--- config.mk ---
export PLATFORM = ihp-sg13g2
export DESIGN_NAME = mult_arbiter_flat
export DESIGN_NICKNAME = d
export VERILOG_FILES = /design/src/rtl/mult_arb_pkg.sv /design/src/rtl/mult_arbiter_if.sv /design/src/rtl/mult_arbiter_rr_pick.sv /design/src/rtl/mult_arbiter.sv /design/src/flat_wrapper.sv
export SDC_FILE = /design/constraint.sdc
export NUM_CORES = 1
export LEC_CHECK = 0
export ABC_CLOCK_PERIOD_IN_PS = 2350
export CORE_UTILIZATION = 30
export CTS_BUF_LIST = sg13g2_buf_8
export DETAILED_ROUTE_END_ITERATION = 7
export DONT_BUFFER_PORTS = 1
export SLEW_MARGIN = 30
export SYNTH_ARGS = -nofsm -noshare
export SYNTH_HDL_FRONTEND = slang
export SYNTH_SLANG_ARGS = --single-unit
--- constraint.sdc ---
create_clock -name clk -period 2.35 [get_ports clk]
set_input_delay 0.47 -clock clk [delete_from_list [all_inputs] [get_ports clk]]
set_output_delay 0.47 -clock clk [all_outputs]
set_load 0.02 [all_outputs]
--- src/rtl/mult_arb_pkg.sv ---
// -----------------------------------------------------------------------------
// mult_arb_pkg
// Shared constants and types for the mult_arbiter block.
//   MUL_LAT  : latency of the external pipelined multiplier (operands captured
//              at the end of the issue cycle, product visible MUL_LAT cycles on)
//   OP_W     : operand width
//   P_W      : product width
//   STAT_W   : width of the optional per-requester grant counters
//   ID_MAX_W : widest requester ID the tag can carry (NREQ up to 8)
//   tag_t    : {valid, id} record that follows an issued operand pair down
//              the multiplier pipeline
//   id_w()   : requester ID width, max(1, clog2(n))
// -----------------------------------------------------------------------------
package mult_arb_pkg;

    localparam int MUL_LAT  = 3;
    localparam int OP_W     = 4;
    localparam int P_W      = 8;
    localparam int STAT_W   = 16;
    localparam int ID_MAX_W = 3;

    typedef struct packed {
        logic                valid;
        logic [ID_MAX_W-1:0] id;
    } tag_t;

    function automatic int id_w(input int n);
        return (n <= 2) ? 1 : $clog2(n);
    endfunction

endpackage

--- src/rtl/mult_arbiter_if.sv ---
// -----------------------------------------------------------------------------
// mult_arbiter_if
// Requester and response handshake bundle of mult_arbiter.
//   req_valid[NREQ]      requester -> arbiter, operand pair offered
//   req_a/req_b[NREQ*4]  requester -> arbiter, requester i at [4i+3:4i]
//   req_ready[NREQ]      arbiter -> requester, one-hot grant
//   rsp_valid            arbiter -> consumer, response FIFO head valid
//   rsp_id[IDW]          arbiter -> consumer, requester ID of the head
//   rsp_p[8]             arbiter -> consumer, product of the head
//   rsp_ready            consumer -> arbiter, head accepted
// Handshake rule (both channels): a transfer happens on a rising clk edge
// where valid and ready are both high. A source keeps its payload stable while
// valid is high and no transfer has happened; a requester may withdraw valid
// before being granted, which only forfeits that arbitration round. Ready may
// depend combinationally on valid; valid never depends on ready.
// Modports: master = requester/consumer side, slave = arbiter side.
// -----------------------------------------------------------------------------
interface mult_arbiter_if #(
    parameter int NREQ = 4,
    parameter int IDW  = mult_arb_pkg::id_w(NREQ)
);
    import mult_arb_pkg::*;

    logic [NREQ-1:0]      req_valid;
    logic [NREQ*OP_W-1:0] req_a;
    logic [NREQ*OP_W-1:0] req_b;
    logic [NREQ-1:0]      req_ready;
    logic                 rsp_valid;
    logic [IDW-1:0]       rsp_id;
    logic [P_W-1:0]       rsp_p;
    logic                 rsp_ready;

    modport master (
        output req_valid, req_a, req_b, rsp_ready,
        input  req_ready, rsp_valid, rsp_id, rsp_p
    );

    modport slave (
        input  req_valid, req_a, req_b, rsp_ready,
        output req_ready, rsp_valid, rsp_id, rsp_p
    );

endinterface

--- src/rtl/mult_arbiter_rr_pick.sv ---
// -----------------------------------------------------------------------------
// rr_pick
// Combinational round-robin picker. Scans req_i starting at ptr_i and grants
// the first requester found, wrapping modulo NREQ.
//   req_i[NREQ]  request vector
//   ptr_i[IDW]   highest-priority index for this cycle (always < NREQ)
//   en_i         grant permitted (credit available)
//   gnt_o[NREQ]  one-hot grant, all zero when disabled or nothing requested
//   idx_o[IDW]   encoded index of the grant (0 when none)
//   any_o        a grant was made
// -----------------------------------------------------------------------------
module rr_pick #(
    parameter int NREQ = 4,
    parameter int IDW  = 2
) (
    input  logic [NREQ-1:0] req_i,
    input  logic [IDW-1:0]  ptr_i,
    input  logic            en_i,
    output logic [NREQ-1:0] gnt_o,
    output logic [IDW-1:0]  idx_o,
    output logic            any_o
);

    int unsigned cand;
    logic        found;

    always_comb begin
        gnt_o = '0;
        idx_o = '0;
        found = 1'b0;
        cand  = 0;
        for (int k = 0; k < NREQ; k++) begin
            cand = (32'(ptr_i) + 32'(k)) % 32'(NREQ);
            if (en_i && !found && req_i[cand]) begin
                found        = 1'b1;
                gnt_o[cand]  = 1'b1;
                idx_o        = IDW'(cand);
            end
        end
    end

    assign any_o = found;

endmodule

--- src/rtl/mult_arbiter.sv ---
// -----------------------------------------------------------------------------
// mult_arbiter
// Shares one external 3-stage pipelined 4x4 unsigned multiplier among NREQ
// requesters. One operand pair is issued per cycle in round-robin order; a tag
// pipeline matched to the multiplier latency carries the requester ID so the
// product can be written, tagged, into a response FIFO. Grants are credit
// limited so the FIFO can never overflow while the non-stallable multiplier
// still has products in flight.
// Parameters: NREQ (2..8), RSP_DEPTH (>=2, full rate needs >= MUL_LAT+1).
// Ports:
//   clk, rst_n        clock (posedge) and asynchronous active-low reset
//   bus (slave)       requester and response handshakes (mult_arbiter_if)
//   mul_a, mul_b      operands to the multiplier, 0 when nothing is issued
//   mul_p             product from the multiplier, MUL_LAT cycles after issue
//   stat_sel          requester whose grant count is shown
//   stat_cnt          grant count of stat_sel
// Optional feature: define MULT_ARB_STATS_EN for saturating 16-bit grant
// counters per requester; without it stat_cnt is tied to 0.
// -----------------------------------------------------------------------------
module mult_arbiter
    import mult_arb_pkg::*;
#(
    parameter  int NREQ      = 4,
    parameter  int RSP_DEPTH = 4,
    localparam int IDW       = id_w(NREQ)
) (
    input  logic              clk,
    input  logic              rst_n,
    mult_arbiter_if.slave     bus,
    output logic [OP_W-1:0]   mul_a,
    output logic [OP_W-1:0]   mul_b,
    input  logic [P_W-1:0]    mul_p,
    input  logic [IDW-1:0]    stat_sel,
    output logic [STAT_W-1:0] stat_cnt
);

    localparam int PTR_W  = $clog2(RSP_DEPTH);
    localparam int CNT_W  = $clog2(RSP_DEPTH + 1);
    localparam int USED_W = $clog2(RSP_DEPTH + MUL_LAT + 1) + 1;

    // ------------------------------------------------------------------ state
    logic [IDW-1:0]      rr_ptr_q, rr_ptr_d;
    tag_t                tag_q [MUL_LAT];
    tag_t                tag_d;
    logic [ID_MAX_W-1:0] fifo_id_q [RSP_DEPTH];
    logic [P_W-1:0]      fifo_p_q  [RSP_DEPTH];
    logic [PTR_W-1:0]    wr_ptr_q, wr_ptr_d;
    logic [PTR_W-1:0]    rd_ptr_q, rd_ptr_d;
    logic [CNT_W-1:0]    count_q, count_d;

    // ------------------------------------------------------------ arbitration
    logic [NREQ-1:0]   grant_vec;
    logic [IDW-1:0]    grant_idx;
    logic              grant_any;
    logic              credit_ok;
    logic [USED_W-1:0] inflight;
    logic [USED_W-1:0] used;
    logic              push;
    logic              pop;

    rr_pick #(
        .NREQ (NREQ),
        .IDW  (IDW)
    ) u_pick (
        .req_i (bus.req_valid),
        .ptr_i (rr_ptr_q),
        .en_i  (credit_ok),
        .gnt_o (grant_vec),
        .idx_o (grant_idx),
        .any_o (grant_any)
    );

    assign bus.req_ready = grant_vec;

    // Credit counts every product already committed to land in the FIFO
    // (valid tags) plus what it holds. A pop in the same cycle frees a slot
    // early, which is what lets a grant resume in the cycle of the first pop.
    always_comb begin
        inflight = '0;
        for (int s = 0; s < MUL_LAT; s++) begin
            inflight = inflight + USED_W'(tag_q[s].valid);
        end
        used      = inflight + USED_W'(count_q) - USED_W'(pop);
        credit_ok = (used < USED_W'(RSP_DEPTH));
    end

    always_comb begin
        mul_a = '0;
        mul_b = '0;
        if (grant_any) begin
            mul_a = bus.req_a[int'(grant_idx)*OP_W +: OP_W];
            mul_b = bus.req_b[int'(grant_idx)*OP_W +: OP_W];
        end
    end

    always_comb begin
        rr_ptr_d = rr_ptr_q;
        tag_d    = '0;
        if (grant_any) begin
            rr_ptr_d    = (grant_idx == IDW'(NREQ - 1)) ? '0 : grant_idx + 1'b1;
            tag_d.valid = 1'b1;
            tag_d.id    = ID_MAX_W'(grant_idx);
        end
    end

    // ----------------------------------------------------------- response FIFO
    assign push = tag_q[MUL_LAT-1].valid;
    assign pop  = bus.rsp_valid & bus.rsp_ready;

    always_comb begin
        wr_ptr_d = wr_ptr_q;
        rd_ptr_d = rd_ptr_q;
        count_d  = count_q;
        if (push) begin
            wr_ptr_d = (wr_ptr_q == PTR_W'(RSP_DEPTH - 1)) ? '0 : wr_ptr_q + 1'b1;
        end
        if (pop) begin
            rd_ptr_d = (rd_ptr_q == PTR_W'(RSP_DEPTH - 1)) ? '0 : rd_ptr_q + 1'b1;
        end
        if (push && !pop) begin
            count_d = count_q + 1'b1;
        end else if (!push && pop) begin
            count_d = count_q - 1'b1;
        end
    end

    always_ff @(posedge clk or negedge rst_n) begin
        if (!rst_n) begin
            rr_ptr_q <= '0;
            for (int s = 0; s < MUL_LAT; s++) begin
                tag_q[s] <= '0;
            end
            wr_ptr_q <= '0;
            rd_ptr_q <= '0;
            count_q  <= '0;
        end else begin
            rr_ptr_q <= rr_ptr_d;
            tag_q[0] <= tag_d;
            for (int s = 1; s < MUL_LAT; s++) begin
                tag_q[s] <= tag_q[s-1];
            end
            wr_ptr_q <= wr_ptr_d;
            rd_ptr_q <= rd_ptr_d;
            count_q  <= count_d;
        end
    end

    // Storage needs no reset: the head is masked whenever the FIFO is empty.
    always_ff @(posedge clk) begin
        if (push) begin
            fifo_id_q[wr_ptr_q] <= tag_q[MUL_LAT-1].id;
            fifo_p_q[wr_ptr_q]  <= mul_p;
        end
    end

    logic [ID_MAX_W-1:0] head_id;
    logic                unused_head;

    assign head_id       = fifo_id_q[rd_ptr_q];
    assign unused_head   = ^head_id;
    assign bus.rsp_valid = (count_q != '0);
    assign bus.rsp_id    = bus.rsp_valid ? head_id[IDW-1:0] : '0;
    assign bus.rsp_p     = bus.rsp_valid ? fifo_p_q[rd_ptr_q] : '0;

    // ---------------------------------------------------------- grant counters
`ifdef MULT_ARB_STATS_EN
    logic [STAT_W-1:0] stat_cnt_q [NREQ];

    always_ff @(posedge clk or negedge rst_n) begin
        if (!rst_n) begin
            for (int i = 0; i < NREQ; i++) begin
                stat_cnt_q[i] <= '0;
            end
        end else if (grant_any && (stat_cnt_q[grant_idx] != '1)) begin
            stat_cnt_q[grant_idx] <= stat_cnt_q[grant_idx] + 1'b1;
        end
    end

    always_comb begin
        stat_cnt = '0;
        if (int'(stat_sel) < NREQ) begin
            stat_cnt = stat_cnt_q[stat_sel];
        end
    end
`else
    logic unused_stat;

    assign unused_stat = ^stat_sel;
    assign stat_cnt    = '0;
`endif

endmodule

--- src/flat_wrapper.sv ---
// flat-port wrapper written by rule: the top's interface ports become plain ports
module mult_arbiter_flat import mult_arb_pkg::*;
#(
    parameter  int NREQ      = 4,
    parameter  int RSP_DEPTH = 4,
    localparam int IDW       = id_w(NREQ)
)
  (clk, rst_n, mul_a, mul_b, mul_p, stat_sel, stat_cnt, bus_req_valid, bus_req_a, bus_req_b, bus_rsp_ready, bus_req_ready, bus_rsp_valid, bus_rsp_id, bus_rsp_p);
  mult_arbiter_if #(.NREQ(NREQ), .IDW((2))) bus_i ();
  input  logic clk;
  input  logic rst_n;
  output logic [OP_W-1:0] mul_a;
  output logic [OP_W-1:0] mul_b;
  input  logic [P_W-1:0] mul_p;
  input  logic [IDW-1:0] stat_sel;
  output logic [STAT_W-1:0] stat_cnt;
  input wire logic [$bits(bus_i.req_valid)-1:0] bus_req_valid;
  input wire logic [$bits(bus_i.req_a)-1:0] bus_req_a;
  input wire logic [$bits(bus_i.req_b)-1:0] bus_req_b;
  input wire logic [$bits(bus_i.rsp_ready)-1:0] bus_rsp_ready;
  output wire logic [$bits(bus_i.req_ready)-1:0] bus_req_ready;
  output wire logic [$bits(bus_i.rsp_valid)-1:0] bus_rsp_valid;
  output wire logic [$bits(bus_i.rsp_id)-1:0] bus_rsp_id;
  output wire logic [$bits(bus_i.rsp_p)-1:0] bus_rsp_p;
  assign bus_i.req_valid = bus_req_valid;
  assign bus_i.req_a = bus_req_a;
  assign bus_i.req_b = bus_req_b;
  assign bus_i.rsp_ready = bus_rsp_ready;
  assign bus_req_ready = bus_i.req_ready;
  assign bus_rsp_valid = bus_i.rsp_valid;
  assign bus_rsp_id = bus_i.rsp_id;
  assign bus_rsp_p = bus_i.rsp_p;
  mult_arbiter #(.NREQ(NREQ), .RSP_DEPTH(RSP_DEPTH)) u_core (.clk(clk), .rst_n(rst_n), .bus(bus_i), .mul_a(mul_a), .mul_b(mul_b), .mul_p(mul_p), .stat_sel(stat_sel), .stat_cnt(stat_cnt));
endmodule
## Word-level counts from Yosys, hierarchy flattened

Memories as Yosys holds them, arrays and structs flattened.
Index checks and enable logic that the tools add are counted.

- Shifts and indexed selects: 2
- Bitwise operators: 4
- Equal/unequal tests: 3
- $add $sub $neg: 12
- Order comparisons: 9
- Multiplexer cells: 40
- Reductions and logical operators: 20

Operators with widths:

| operator | number |
|---|---|
| 16-bit by 5-bit variable part select with 4-bit output | 2 |
| 4-bit 2-to-1 mux | 7 |
| 2-bit 2-to-1 mux | 8 |
| 1-bit 2-to-1 mux | 14 |
| 1-bit logical AND | 13 |
| 2-bit by 3-bit < comparator with 1-bit output (second input constant) | 4 |
| 4-bit OR | 3 |
| 2-bit by 1-bit adder with 2-bit output (second input constant) | 4 |
| 1-bit binary-select mux with 2-bit select | 4 |
| 1-bit demux with 2-bit select | 4 |
| 2-bit by 1-bit greater-or-equal comparator with 1-bit output (second input constant) | 4 |
| 8-bit 2-to-1 mux | 1 |
| 2-bit == test (second input constant) | 3 |
| 3-bit 2-to-1 mux | 2 |
| 1-bit zero test | 5 |
| 2-bit adder (second input constant) | 2 |
| 4-bit by 1-bit adder with 4-bit output | 1 |
| 4-bit by 3-bit adder with 4-bit output | 1 |
| 4-bit by 3-bit < comparator with 1-bit output (second input constant) | 1 |
| 4-bit by 1-bit subtractor with 4-bit output | 1 |
| 3-bit by 1-bit adder with 3-bit output (second input constant) | 1 |
| 3-bit nonzero test | 1 |
| 3-bit by 1-bit subtractor with 3-bit output (second input constant) | 1 |
| 1-bit by 1-bit adder with 2-bit output | 1 |
| other kinds (2) | 2 |

- Word-level logic and storage cells: 102
- Input port bits: 49
- Bits in registers: 21
- Bits in writable memories: 44
- Memories: 2
- Output and inout bits: 39

Memories:

| memory | depth | bits a word | read ports | clocked after memory_dff | write ports | RTL line | source |
|---|---|---|---|---|---|---|---|
| u_core.fifo_p_q | 4 | 8 | 1 | 0 | 1 | mult_arbiter.sv:46 | `logic [P_W-1:0] fifo_p_q [RSP_DEPTH];` |
| u_core.fifo_id_q | 4 | 3 | 1 | 0 | 1 | mult_arbiter.sv:45 | `logic [ID_MAX_W-1:0] fifo_id_q [RSP_DEPTH];` |

## Depth between registers and ports, before layout

Gate-level depths: netlist of the first run.

- Depth after elaboration: 21
- Depth in mapped cells: 7
- Depth with buffers taken out: 5

## By module

A second synthesis of the first run with hierarchy kept.

- Cells, all modules: 294
- Area, all modules: 6223.2 um2

Modules (own cells, without submodules):

| module | cells an instance | area an instance (um2) | seq. area each (um2) | times used |
|---|---|---|---|---|
| mult_arbiter | 230 | 5434.1 | 2841.4 | 1 |
| rr_pick | 64 | 789.1 | 0.0 | 1 |

## Least setup slack after synthesis of the first run

No wires, ideal clock.

- Path type: input to output
- Start point: input bus_req_valid[3]
- End point: output bus_req_ready[3]
- Required time: 1.880 ns
- Stages: 6
- Path buffers: 1
- Arrival time: 1.275 ns
- Slack: 0.605 ns
- Cell sequence: buf_4 -> nand2_1 -> and3_1 -> nor3_2 -> inv_2 -> nor3_1

- Word-level cells in the longest chain between the ends: 16

RTL lines:

| item | RTL line | source |
|---|---|---|
| start, declared | flat_wrapper.sv:17 | `input wire logic [$bits(bus_i.req_valid)-1:0] bus_req_valid;` |
| 1-bit binary-select mux with 2-bit select | mult_arbiter_rr_pick.sv:34 | `if (en_i && !found && req_i[cand]) begin` |
| 1-bit 2-to-1 mux (implied by the code) | mult_arbiter_rr_pick.sv:34 |  |
| 1-bit logical AND | mult_arbiter_rr_pick.sv:34 |  |
| 1-bit 2-to-1 mux | mult_arbiter_rr_pick.sv:34 |  |
| 1-bit zero test | mult_arbiter_rr_pick.sv:34 |  |
| 1-bit logical AND (2 in a row) | mult_arbiter_rr_pick.sv:34 |  |
| 1-bit 2-to-1 mux | mult_arbiter_rr_pick.sv:34 |  |
| 1-bit zero test | mult_arbiter_rr_pick.sv:34 |  |
| 1-bit logical AND (2 in a row) | mult_arbiter_rr_pick.sv:34 |  |
| 1-bit 2-to-1 mux | mult_arbiter_rr_pick.sv:34 |  |
| 1-bit zero test | mult_arbiter_rr_pick.sv:34 |  |
| 1-bit logical AND (2 in a row) | mult_arbiter_rr_pick.sv:34 |  |
| 4-bit 2-to-1 mux (*) | mult_arbiter_rr_pick.sv:34 |  |
| end, declared | flat_wrapper.sv:21 | `output wire logic [$bits(bus_i.req_ready)-1:0] bus_req_ready;` |

Every way passes the cells marked *; elsewhere a longest branch is shown, timed or not. The select of a mux whose other input is x is not followed.

## Worst setup path in the final report of the first run

- Start point: register u_core.rr_ptr_q[1]
- End point: output mul_a[1]

- Word-level cells in the longest chain between the ends: 18

RTL lines:

| item | RTL line | source |
|---|---|---|
| start, declared | mult_arbiter.sv:42 | `logic [IDW-1:0] rr_ptr_q, rr_ptr_d;` |
| start signal, assigned | mult_arbiter.sv:137 | `rr_ptr_q <= rr_ptr_d;` |
| 1-bit binary-select mux with 2-bit select | mult_arbiter_rr_pick.sv:34 |  |
| 1-bit 2-to-1 mux (implied by the code) | mult_arbiter_rr_pick.sv:34 |  |
| 1-bit logical AND | mult_arbiter_rr_pick.sv:34 |  |
| 1-bit 2-to-1 mux | mult_arbiter_rr_pick.sv:34 |  |
| 1-bit zero test | mult_arbiter_rr_pick.sv:34 |  |
| 1-bit logical AND (2 in a row) | mult_arbiter_rr_pick.sv:34 |  |
| 1-bit 2-to-1 mux | mult_arbiter_rr_pick.sv:34 |  |
| 1-bit zero test | mult_arbiter_rr_pick.sv:34 |  |
| 1-bit logical AND (2 in a row) | mult_arbiter_rr_pick.sv:34 |  |
| 1-bit 2-to-1 mux | mult_arbiter_rr_pick.sv:34 |  |
| 1-bit zero test | mult_arbiter_rr_pick.sv:34 |  |
| 1-bit logical AND (2 in a row) | mult_arbiter_rr_pick.sv:34 |  |
| 2-bit 2-to-1 mux | mult_arbiter_rr_pick.sv:34 |  |
| 16-bit by 5-bit variable part select with 4-bit output | mult_arbiter.sv:91 | `mul_a = bus.req_a[int'(grant_idx)*OP_W +: OP_W];` |
| 4-bit 2-to-1 mux (*) | mult_arbiter.sv:90 | `if (grant_any) begin` |
| end, declared | flat_wrapper.sv:12 | `output logic [OP_W-1:0] mul_a;` |

Marked as above.

==> results.ini, run 1 <==
[global_route]
grt_pass1_wl_um = 14600
grt_start_max_net_pins = 19
antenna_found_initial = 0
globalRoute.totalOverflow = 0
grt_pass1_vias = 2098
gr-usage-all-layers_pct = 4.64

[logic_synthesis]
avgSynthCellArea_sq_um = 22.3
ys_types = 34
synthXorXnorAreaFrac_pct = 1.56
seq_area_frac_synth_pct = 51.0
synth_compound_area_share_pct = 3.84
ys.warnings.count = 1
synth_comb_area_leader = multiplexers
muxShareOfSynthArea_pct = 26.0
netlist_area_sq_um = 5570
synth-seq-cells = 58
ys.flop_type = dfrbpq_1
syn_inst = 250
synth-simple-area-share_pct = 10.7

[run_status]
violations = max-fanout violations
status = finished with violations

[clock_network]
cts_tree = built
cts_resized = 0
cts.path.max_buffers = 2
h-tree-depth = 4
post-cts-setup-buffer-count = 0
ctsHoldBuffers = 0
clkLatencyLatePin_ps = 220
numClockSinks = 58
numCtsBuffers = 17
cts_root_buf = buf_8
clk_pin_slew_worst_paths_ps = 30

[die]
die_y_um = 171
start_util_pct = 31.0
taps = 0
core_area_sq_um = 18000
fp-row-count = 35
dieArea_sq_um = 29300
die_w_um = 171
io_pins = 88

[power]
finalPower_mw = 4.59
p_leak_nw = 772
ir_worst_vdd_uv = 7130
p_per_area_nw_per_um2 = 745

[timing]
fmaxAchievable_mhz = 482
slew_violations = 0
setup_violations = 0
rsz0062_at_grt = no
tightestPinTransition_ps = 405
maxSlewHeadroom_pct = 83.9
fin_tns_setup_ps = 0
skew_ps = 1.93
drv_fanout = 1
post-route-period-util_pct = 88.3
period_minus_slack_ps = 2080
final_hold_viol_count = 0

[setup_path]
critPathKind = register to primary output
cp.arrival_ps = 1610
cp-end-kind = primary output
crit_fanout = 8
cp-start-kind = register
cp.required_ps = 1880

[detailed_routing]
routed_via_density = 5.97
drt-initial-drc-count = 122
metal3_length_um = 4710
wl_um = 9410
wl_per_cell_um = 30.5
first_pass_iters = 4
wl_metal2_um = 4630
vias = 1844
drc_errors = 0
ant_nets = 0
wl_metal4_um = 71

[place]
gp_congestion = 0.651
place.port_buffers = 0
hpwlAfterDp_um = 7260

[final_layout]
area_growth_pct = 10.7
drive_above_1_share_pct = 7.44
diodes = 0
fillers = 1129
final_net_count = 354

[hold_path]
holdCritPathClass = register to register

[run]
drv_cap = 0

Yosys cell counts (all sizes together), types with 3 or more instances:
master,n,share of area (%)
a21oi,8,1.3
mux2,42,14
nand3,7,1.1
nor2,14,1.8
dfrbpq,58,51
and2,20,3.3
nor3,6,1.1
nor2b,4,0.65
nand2b,3,0.59
inv,5,0.52
xnor2,4,1.0
a221oi,3,0.78
buf,32,6.1
o21ai,8,1.3
nand2,5,0.65
mux4,18,12
sequential cells by signal, indices dropped and copies added, names as in the netlist:
register and cells:
u_core.rd_ptr_q 2, u_core.fifo_p_q 32, u_core.count_q 3, u_core.wr_ptr_q 2
u_core.rr_ptr_q 2, u_core.tag_q 8, u_core.fifo_id_q 8, u_core.push 1
metal layers:
| metal | track usage [%] | share of wire [%] | vias to the layer above |
|---|---|---|---|
| Metal5 | 0 | 0 | - |
| Metal2 | 10.4 | 49 | 830 |
| Metal1 | - | - | 996 |
| Metal4 | 0 | 0.75 | 0 |
| Metal3 | 8.29 | 50 | 18 |
worst paths after layout:
kind / startpoint / end / slack (ps) / cells past startpoint
hold reg to reg: u_core.tag_q[4]$_DFF_PN0_ / u_core.tag_q[0]$_DFF_PN0_ / 190 / 0
min in group asynchronous: rst_n / u_core.count_q[2]$_DFFE_PN0P_ / 350 / 0
max in group asynchronous: rst_n / u_core.tag_q[7]$_DFF_PN0_ / 1980 / 0
setup reg to reg: u_core.push$_DFF_PN0_ / u_core.fifo_id_q[0][0]$_DFFE_PP_ / 930 / 5
setup / recovery: u_core.rr_ptr_q[1]$_DFFE_PN0P_ / mul_a[1] / 270 / 7
hold / removal: u_core.tag_q[4]$_DFF_PN0_ / u_core.tag_q[0]$_DFF_PN0_ / 190 / 0
placed cells by master (no fill, tap or decap), types with 7 or more instances in the layout:
master	count
o21ai_1	8
and2_1	20
mux2_1	41
buf_1	12
inv_1	10
a21oi_1	8
nor2_1	14
dfrbpq_1	58
mux4_1	18
tielo	16
buf_8	17
tiehi	40
nand3_1	7
area by class of cell:
| type | instances | area, sq um | share of cell area (%) |
|---|---|---|---|
| Clock buffer | 17 | 401 | 6.51 |
| Sequential cell | 58 | 2840 | 46.1 |
| Tie cell | 56 | 406 | 6.60 |
| Timing Repair Buffer | 14 | 105 | 1.71 |
| Multi-Input combinational cell | 153 | 2350 | 38.1 |
| Inverter | 5 | 29.0 | 0.471 |
| Clock inverter | 6 | 32.7 | 0.530 |
logic make-up after synthesis:
group | after synthesis
DFF | 58
xor gates and xnor gates | 6
and+or+nand+nor | 66
other | 2
muxes | 60
AOI/OAI and AO/OA | 21
buffers and inverters | 37
power breakdown:
| group | internal [mW] | switching, mW | total (mW) |
|---|---|---|---|
| Clock | 0.532 | 0.286 | 0.819 |
| Combinational | 0.843 | 0.714 | 1.56 |
| Sequential | 2.01 | 0.209 | 2.21 |
per-stage QoR:
step | setup slack (ps) | hold slack, ps | cells | area (sq um) | utilization [%]
finish | 275 | 192 | 309 | 6160 | 34.3
global route | 155 | 197 | 309 | 6160 | 34.3
CTS | 264 | 193 | 309 | 6160 | 34.3
detailed placement | 439 | 186 | 286 | 5730 | 31.9
global placement | 445 | 185 | 286 | 5730 | 31.9
floorplan | 605 | 184 | 304 | 5960 | -
worst max-delay path, cell delays in order, from the launching register on:
cell	delay, ps
dfrbpq_1	210
buf_1	170
inv_1	70
a221oi_1	160
nand3_1	180
buf_2	200
mux4_1	230
and2_1	160
No activity file was read; power rests on OpenSTA's default activity.
==> run 2: changes to the inputs <==
Settings changed: ABC_CLOCK_PERIOD_IN_PS 2350 to 1750.
Clock period 2.35 ns to 1.75 ns, I/O delays scaled along.
==> run 2 against run 1 <==
Effect of this change:
- the flow still finishes with violations (max-fanout violations)
- largest power group unchanged
- global-route usage decreased by 0.15 points
- via count up 0.54%
- routed wire length decreased by 2.1%
- largest cell class unchanged
- non-clock buffer count increased by 8
- first-iteration DRC count decreased by 28%
- die area did not move
- total power grew 37%
- sequential power rose by 35%
- cell count grew 2.6%
- critical path depth did not move
==> results.ini, run 2 (synthesized netlist as in run 1, its figures left out) <==
[run_status]
status = finished with violations
violations = max-fanout violations

[timing]
maxSlewHeadroom_pct = 87.4
skew_ps = 3.34
tightestPinTransition_ps = 317
slew_violations = 0
final_hold_viol_count = 0
drv_fanout = 1
fin_tns_setup_ps = 0
post-route-period-util_pct = 94.9
fmaxAchievable_mhz = 602
period_minus_slack_ps = 1660
setup_violations = 0

[final_layout]
largest_reg_flops = 32
post-route-util_pct = 35.1
most-common-layout-cells = 57 x dfrbpq_1, 41 x mux2_1, 40 x tiehi, 21 x buf_8, 18 x mux4_1
diodes = 0
area_growth_pct = 13.4
regMostFlops = u_core.fifo_p_q
drive_above_1_share_pct = 12.6
final_common_cell = dfrbpq_1
final_net_count = 362
reg_top3 = u_core.fifo_p_q x32, u_core.fifo_id_q x8, u_core.tag_q x8

[detailed_routing]
first_pass_iters = 4
drc_errors = 0
routed_via_density = 5.85
vias = 1854
ant_nets = 0
wl_um = 9220
wl_per_cell_um = 29.1
drt-initial-drc-count = 88

[clock_network]
ctsHoldBuffers = 0
numCtsBuffers = 17
cts_tree = built
cts.path.max_buffers = 2
clkLatencyLatePin_ps = 220
cts_root_buf = buf_8
numClockSinks = 58
h-tree-depth = 4
clk_pin_slew_worst_paths_ps = 30

[power]
p_leak_nw = 763
finalPower_mw = 6.28
ir_worst_vdd_uv = 6880
p_per_area_nw_per_um2 = 994

[run]
drv_cap = 0

[die]
die_y_um = 171
start_util_pct = 31.0
fp-row-count = 35
dieArea_sq_um = 29300
taps = 0
io_pins = 88
core_area_sq_um = 18000
die_w_um = 171

[setup_path]
cp.required_ps = 1400
cp-start-kind = register
cp-end-kind = primary output
critPathKind = register to primary output
crit_fanout = 8
cp.arrival_ps = 1310

[place]
place.port_buffers = 0
hpwlAfterDp_um = 7200
gp_congestion = 0.651

[global_route]
gr-usage-all-layers_pct = 4.49
grt_pass1_vias = 2061
grt_start_max_net_pins = 19
antenna_found_initial = 0
grt_pass1_wl_um = 14200
globalRoute.totalOverflow = 0

[hold_path]
holdCritPathClass = register to register

==> run 2: changes by cell type in the layout (fill, tap and decap cells not counted), sizes merged <==
cell / before / now
buf: 31 / 39
==> run 2: area by class of cell <==
type	instances	area, sq um
fill	1139	11700
sequential	58	2840
multi-input combinational	153	2360
tie	56	406
clock buffer	17	401
timing repair buffer	22	241
clock inverter	6	32.7
inverter	5	29.0
==> run 2: metrics by stage <==
step	std cells	worst slack [ps]	cell area [sq um]	hold slack (ps)
floorplan	304	245	5960	184
global placement	290	227	5780	185
detailed placement	290	196	5780	187
CTS	313	5.73	6220	190
global route	317	-25.6	6310	194
finish	317	88.4	6310	192
==> run 2: worst paths after layout <==
check | endpoint | slack (ps) | cells after the start | from
worst max-delay path | mul_b[3] | 90 | 7 | u_core.rr_ptr_q[1]$_DFFE_PN0P_
worst min-delay path | u_core.tag_q[5]$_DFF_PN0_ | 190 | 0 | u_core.tag_q[9]$_DFF_PN0_
worst max register to register | u_core.rr_ptr_q[1]$_DFFE_PN0P_ | 590 | 6 | u_core.count_q[1]$_DFFE_PN0P_
worst min register to register | u_core.tag_q[5]$_DFF_PN0_ | 190 | 0 | u_core.tag_q[9]$_DFF_PN0_
max in group asynchronous | u_core.tag_q[7]$_DFF_PN0_ | 1500 | 0 | rst_n
min in group asynchronous | u_core.count_q[2]$_DFFE_PN0P_ | 230 | 0 | rst_n
==> run 2: routing by layer <==
metal | GRT usage (%) | wire length (um) | vias up | part of all wire, %
Metal1 | - | - | 1009 | -
Metal2 | 10.0 | 4560 | 835 | 49
Metal3 | 8.05 | 4610 | 10 | 50
Metal4 | 0 | 50 | 0 | 0.54
Metal5 | 0 | 0 | - | 0
==> run 2: critical path, stage by stage (launching register included) <==
cell	delay [ps]
dfrbpq_1	230
inv_1	70
a221oi_1	150
nand3_1	100
buf_4	110
buf_8	90
mux4_1	200
and2_2	140
==> run 2: repair_timing <==
item	in CTS	in global routing
setup endpoints to repair	8	9
pin swaps	0	2
resized for setup	1	16
setup buffers	0	4
gates cloned	0	0
==> run 2: power breakdown <==
part | internal, mW | total, mW | switching [mW]
combinational | 1.25 | 2.21 | 0.958
clock | 0.714 | 1.09 | 0.375
sequential | 2.70 | 2.98 | 0.285
==> run 3: changes to the inputs <==
Settings changed: ABC_CLOCK_PERIOD_IN_PS 1750 to 1600.
Clock period 1.75 ns to 1.6 ns, I/O delays scaled along.
==> run 3 against run 2 <==
Effect of this change:
- sequential power rose by 10%
- combinational power rose by 14%
- cell count rose by 2.2%
- the flow finishes with violations (max-fanout violations, negative setup slack)
- clock power rose by 9%
- critical endpoint is now mul_a[1]
- non-clock buffer count rose by 7
- count of clock-buffer cells in the layout did not move
==> results.ini, run 3 (synthesized netlist as in run 1, its figures left out) <==
[run_status]
status = finished with violations
violations = max-fanout violations, negative setup slack

[detailed_routing]
drt-initial-drc-count = 116
wl_um = 9650
wl_per_cell_um = 29.8
first_pass_iters = 4
drc_errors = 0
ant_nets = 0
routed_via_density = 5.85
vias = 1896

[timing]
period_minus_slack_ps = 1600
drv_fanout = 1
fmaxAchievable_mhz = 624
maxSlewHeadroom_pct = 88.0
setup_violations = 1
post-route-period-util_pct = 100
tightestPinTransition_ps = 301
final_hold_viol_count = 0
skew_ps = 4.71
setup_slack_ps = -3.37
whs_ps = 187
rsz0062_at_grt = yes
slew_violations = 0

[place]
gp_congestion = 0.652
place_area_sq_um = 5800
dp_worst_setup_slack_ps = 90.2
hpwlAfterDp_um = 7440
place.port_buffers = 0
dp_cells = 290

[final_layout]
stdcell_count = 324
fillers = 1128
final_net_count = 369
area_growth_pct = 15.3
most-common-layout-cells = 54 x dfrbpq_1, 41 x mux2_1, 40 x tiehi, 22 x buf_8
regMostFlops = u_core.fifo_p_q
final_common_cell = dfrbpq_1
drive_above_1_share_pct = 15.4
largest_reg_flops = 32
reg_top3 = u_core.fifo_p_q x32, u_core.fifo_id_q x8, u_core.tag_q x8
diodes = 0
fin_area_sq_um = 6420

[power]
ir_worst_vdd_uv = 8180
p_leak_nw = 760
p_per_area_nw_per_um2 = 1090

[clock_network]
cts_root_buf = buf_8
h-tree-depth = 4
numClockSinks = 58
clk_pin_slew_worst_paths_ps = 30
cts_tree = built
cts.path.max_buffers = 2
numCtsBuffers = 17
ctsHoldBuffers = 0
clkLatencyLatePin_ps = 220

[die]
die_w_um = 171
dieArea_sq_um = 29300
die_y_um = 171
core_area_sq_um = 18000
fp-row-count = 35
io_pins = 88
start_util_pct = 31.0
taps = 0

[setup_path]
worstPathCellList = nor2_1 -> a221oi_1 -> nand3_1 -> buf_8 -> mux4_1 -> and2_2
critPathKind = register to primary output
cp.arrival_ps = 1280
cp-end-kind = primary output
cp-start-kind = register
slowest_delay_ps = 210
crit_fanout = 8
cp.required_ps = 1280
cp_slowest_cell = dfrbpq_2

[global_route]
grt_pass1_wl_um = 14700
globalRoute.totalOverflow = 0
grt_pass1_vias = 2125
gr-usage-all-layers_pct = 4.59
grt_start_max_net_pins = 19
antenna_found_initial = 0

[hold_path]
holdCritPathClass = register to register

[run]
drv_cap = 0

-- run 3: area by class of cell --
| cell class | instances | area, sq um | area share [%] |
|---|---|---|---|
| repair buffers | 29 | 314 | 4.89 |
| flip-flops and latches | 58 | 2850 | 44.4 |
| clock buffers | 17 | 401 | 6.24 |
| inverters | 5 | 30.8 | 0.480 |
| tie cells | 56 | 406 | 6.33 |
| clock inverters | 6 | 32.7 | 0.509 |
| multi-input cells | 153 | 2390 | 37.2 |
-- run 3: per-layer routing --
layer   vias to the layer above  track usage (%)  wire [um]
Metal5                        -                0          0
Metal3                       20             8.21       4780
Metal2                      848             10.3       4820
Metal1                     1028                -          -
Metal4                        0                0         47
-- run 3: worst paths after layout --
path                                                 from                               to  slack (ps)  cells past startpoint
max                        u_core.rr_ptr_q[0]$_DFFE_PN0P_                         mul_a[1]          -3                      6
min                             u_core.tag_q[9]$_DFF_PN0_        u_core.tag_q[5]$_DFF_PN0_         190                      0
max reg2reg                         u_core.push$_DFF_PN0_  u_core.fifo_p_q[1][6]$_DFFE_PP_         430                      5
min reg2reg                     u_core.tag_q[9]$_DFF_PN0_        u_core.tag_q[5]$_DFF_PN0_         190                      0
max in group asynchronous                           rst_n        u_core.tag_q[1]$_DFF_PN0_        1370                      0
min in group asynchronous                           rst_n       u_core.tag_q[11]$_DFF_PN0_         200                      0
-- run 3: worst max-delay path: cells and delay by family, from the launching register on --
kind | cells | cell delay (ps)
compound gates | 1 | 150
buf+inv | 1 | 140
flops | 1 | 210
mux | 1 | 200
simple gates | 3 | 370
-- run 3: stage by stage --
stage                     utilization, %  total power, mW  TNS (ps)
after floorplan                        -             5.31         0
after global placement              32.3             5.57         0
after detailed placement            32.3             5.65         0
after CTS                           35.4             6.99         0
after global routing                35.7             7.36      -771
final                               35.7             6.98     -3.37
-- run 3: timing repair --
action                                  CTS  global route
pin swaps                                 3             3
endpoints found under the setup margin    8            12
gates resized for setup                  19             7
setup buffers                             6             6
-- run 3: power by group --
| part | internal, mW | switching (mW) | total (mW) |
|---|---|---|---|
| Sequential | 2.96 | 0.320 | 3.28 |
| Clock | 0.781 | 0.407 | 1.19 |
| Combinational | 1.42 | 1.09 | 2.51 |
| Total | 5.16 | 1.82 | 6.98 |
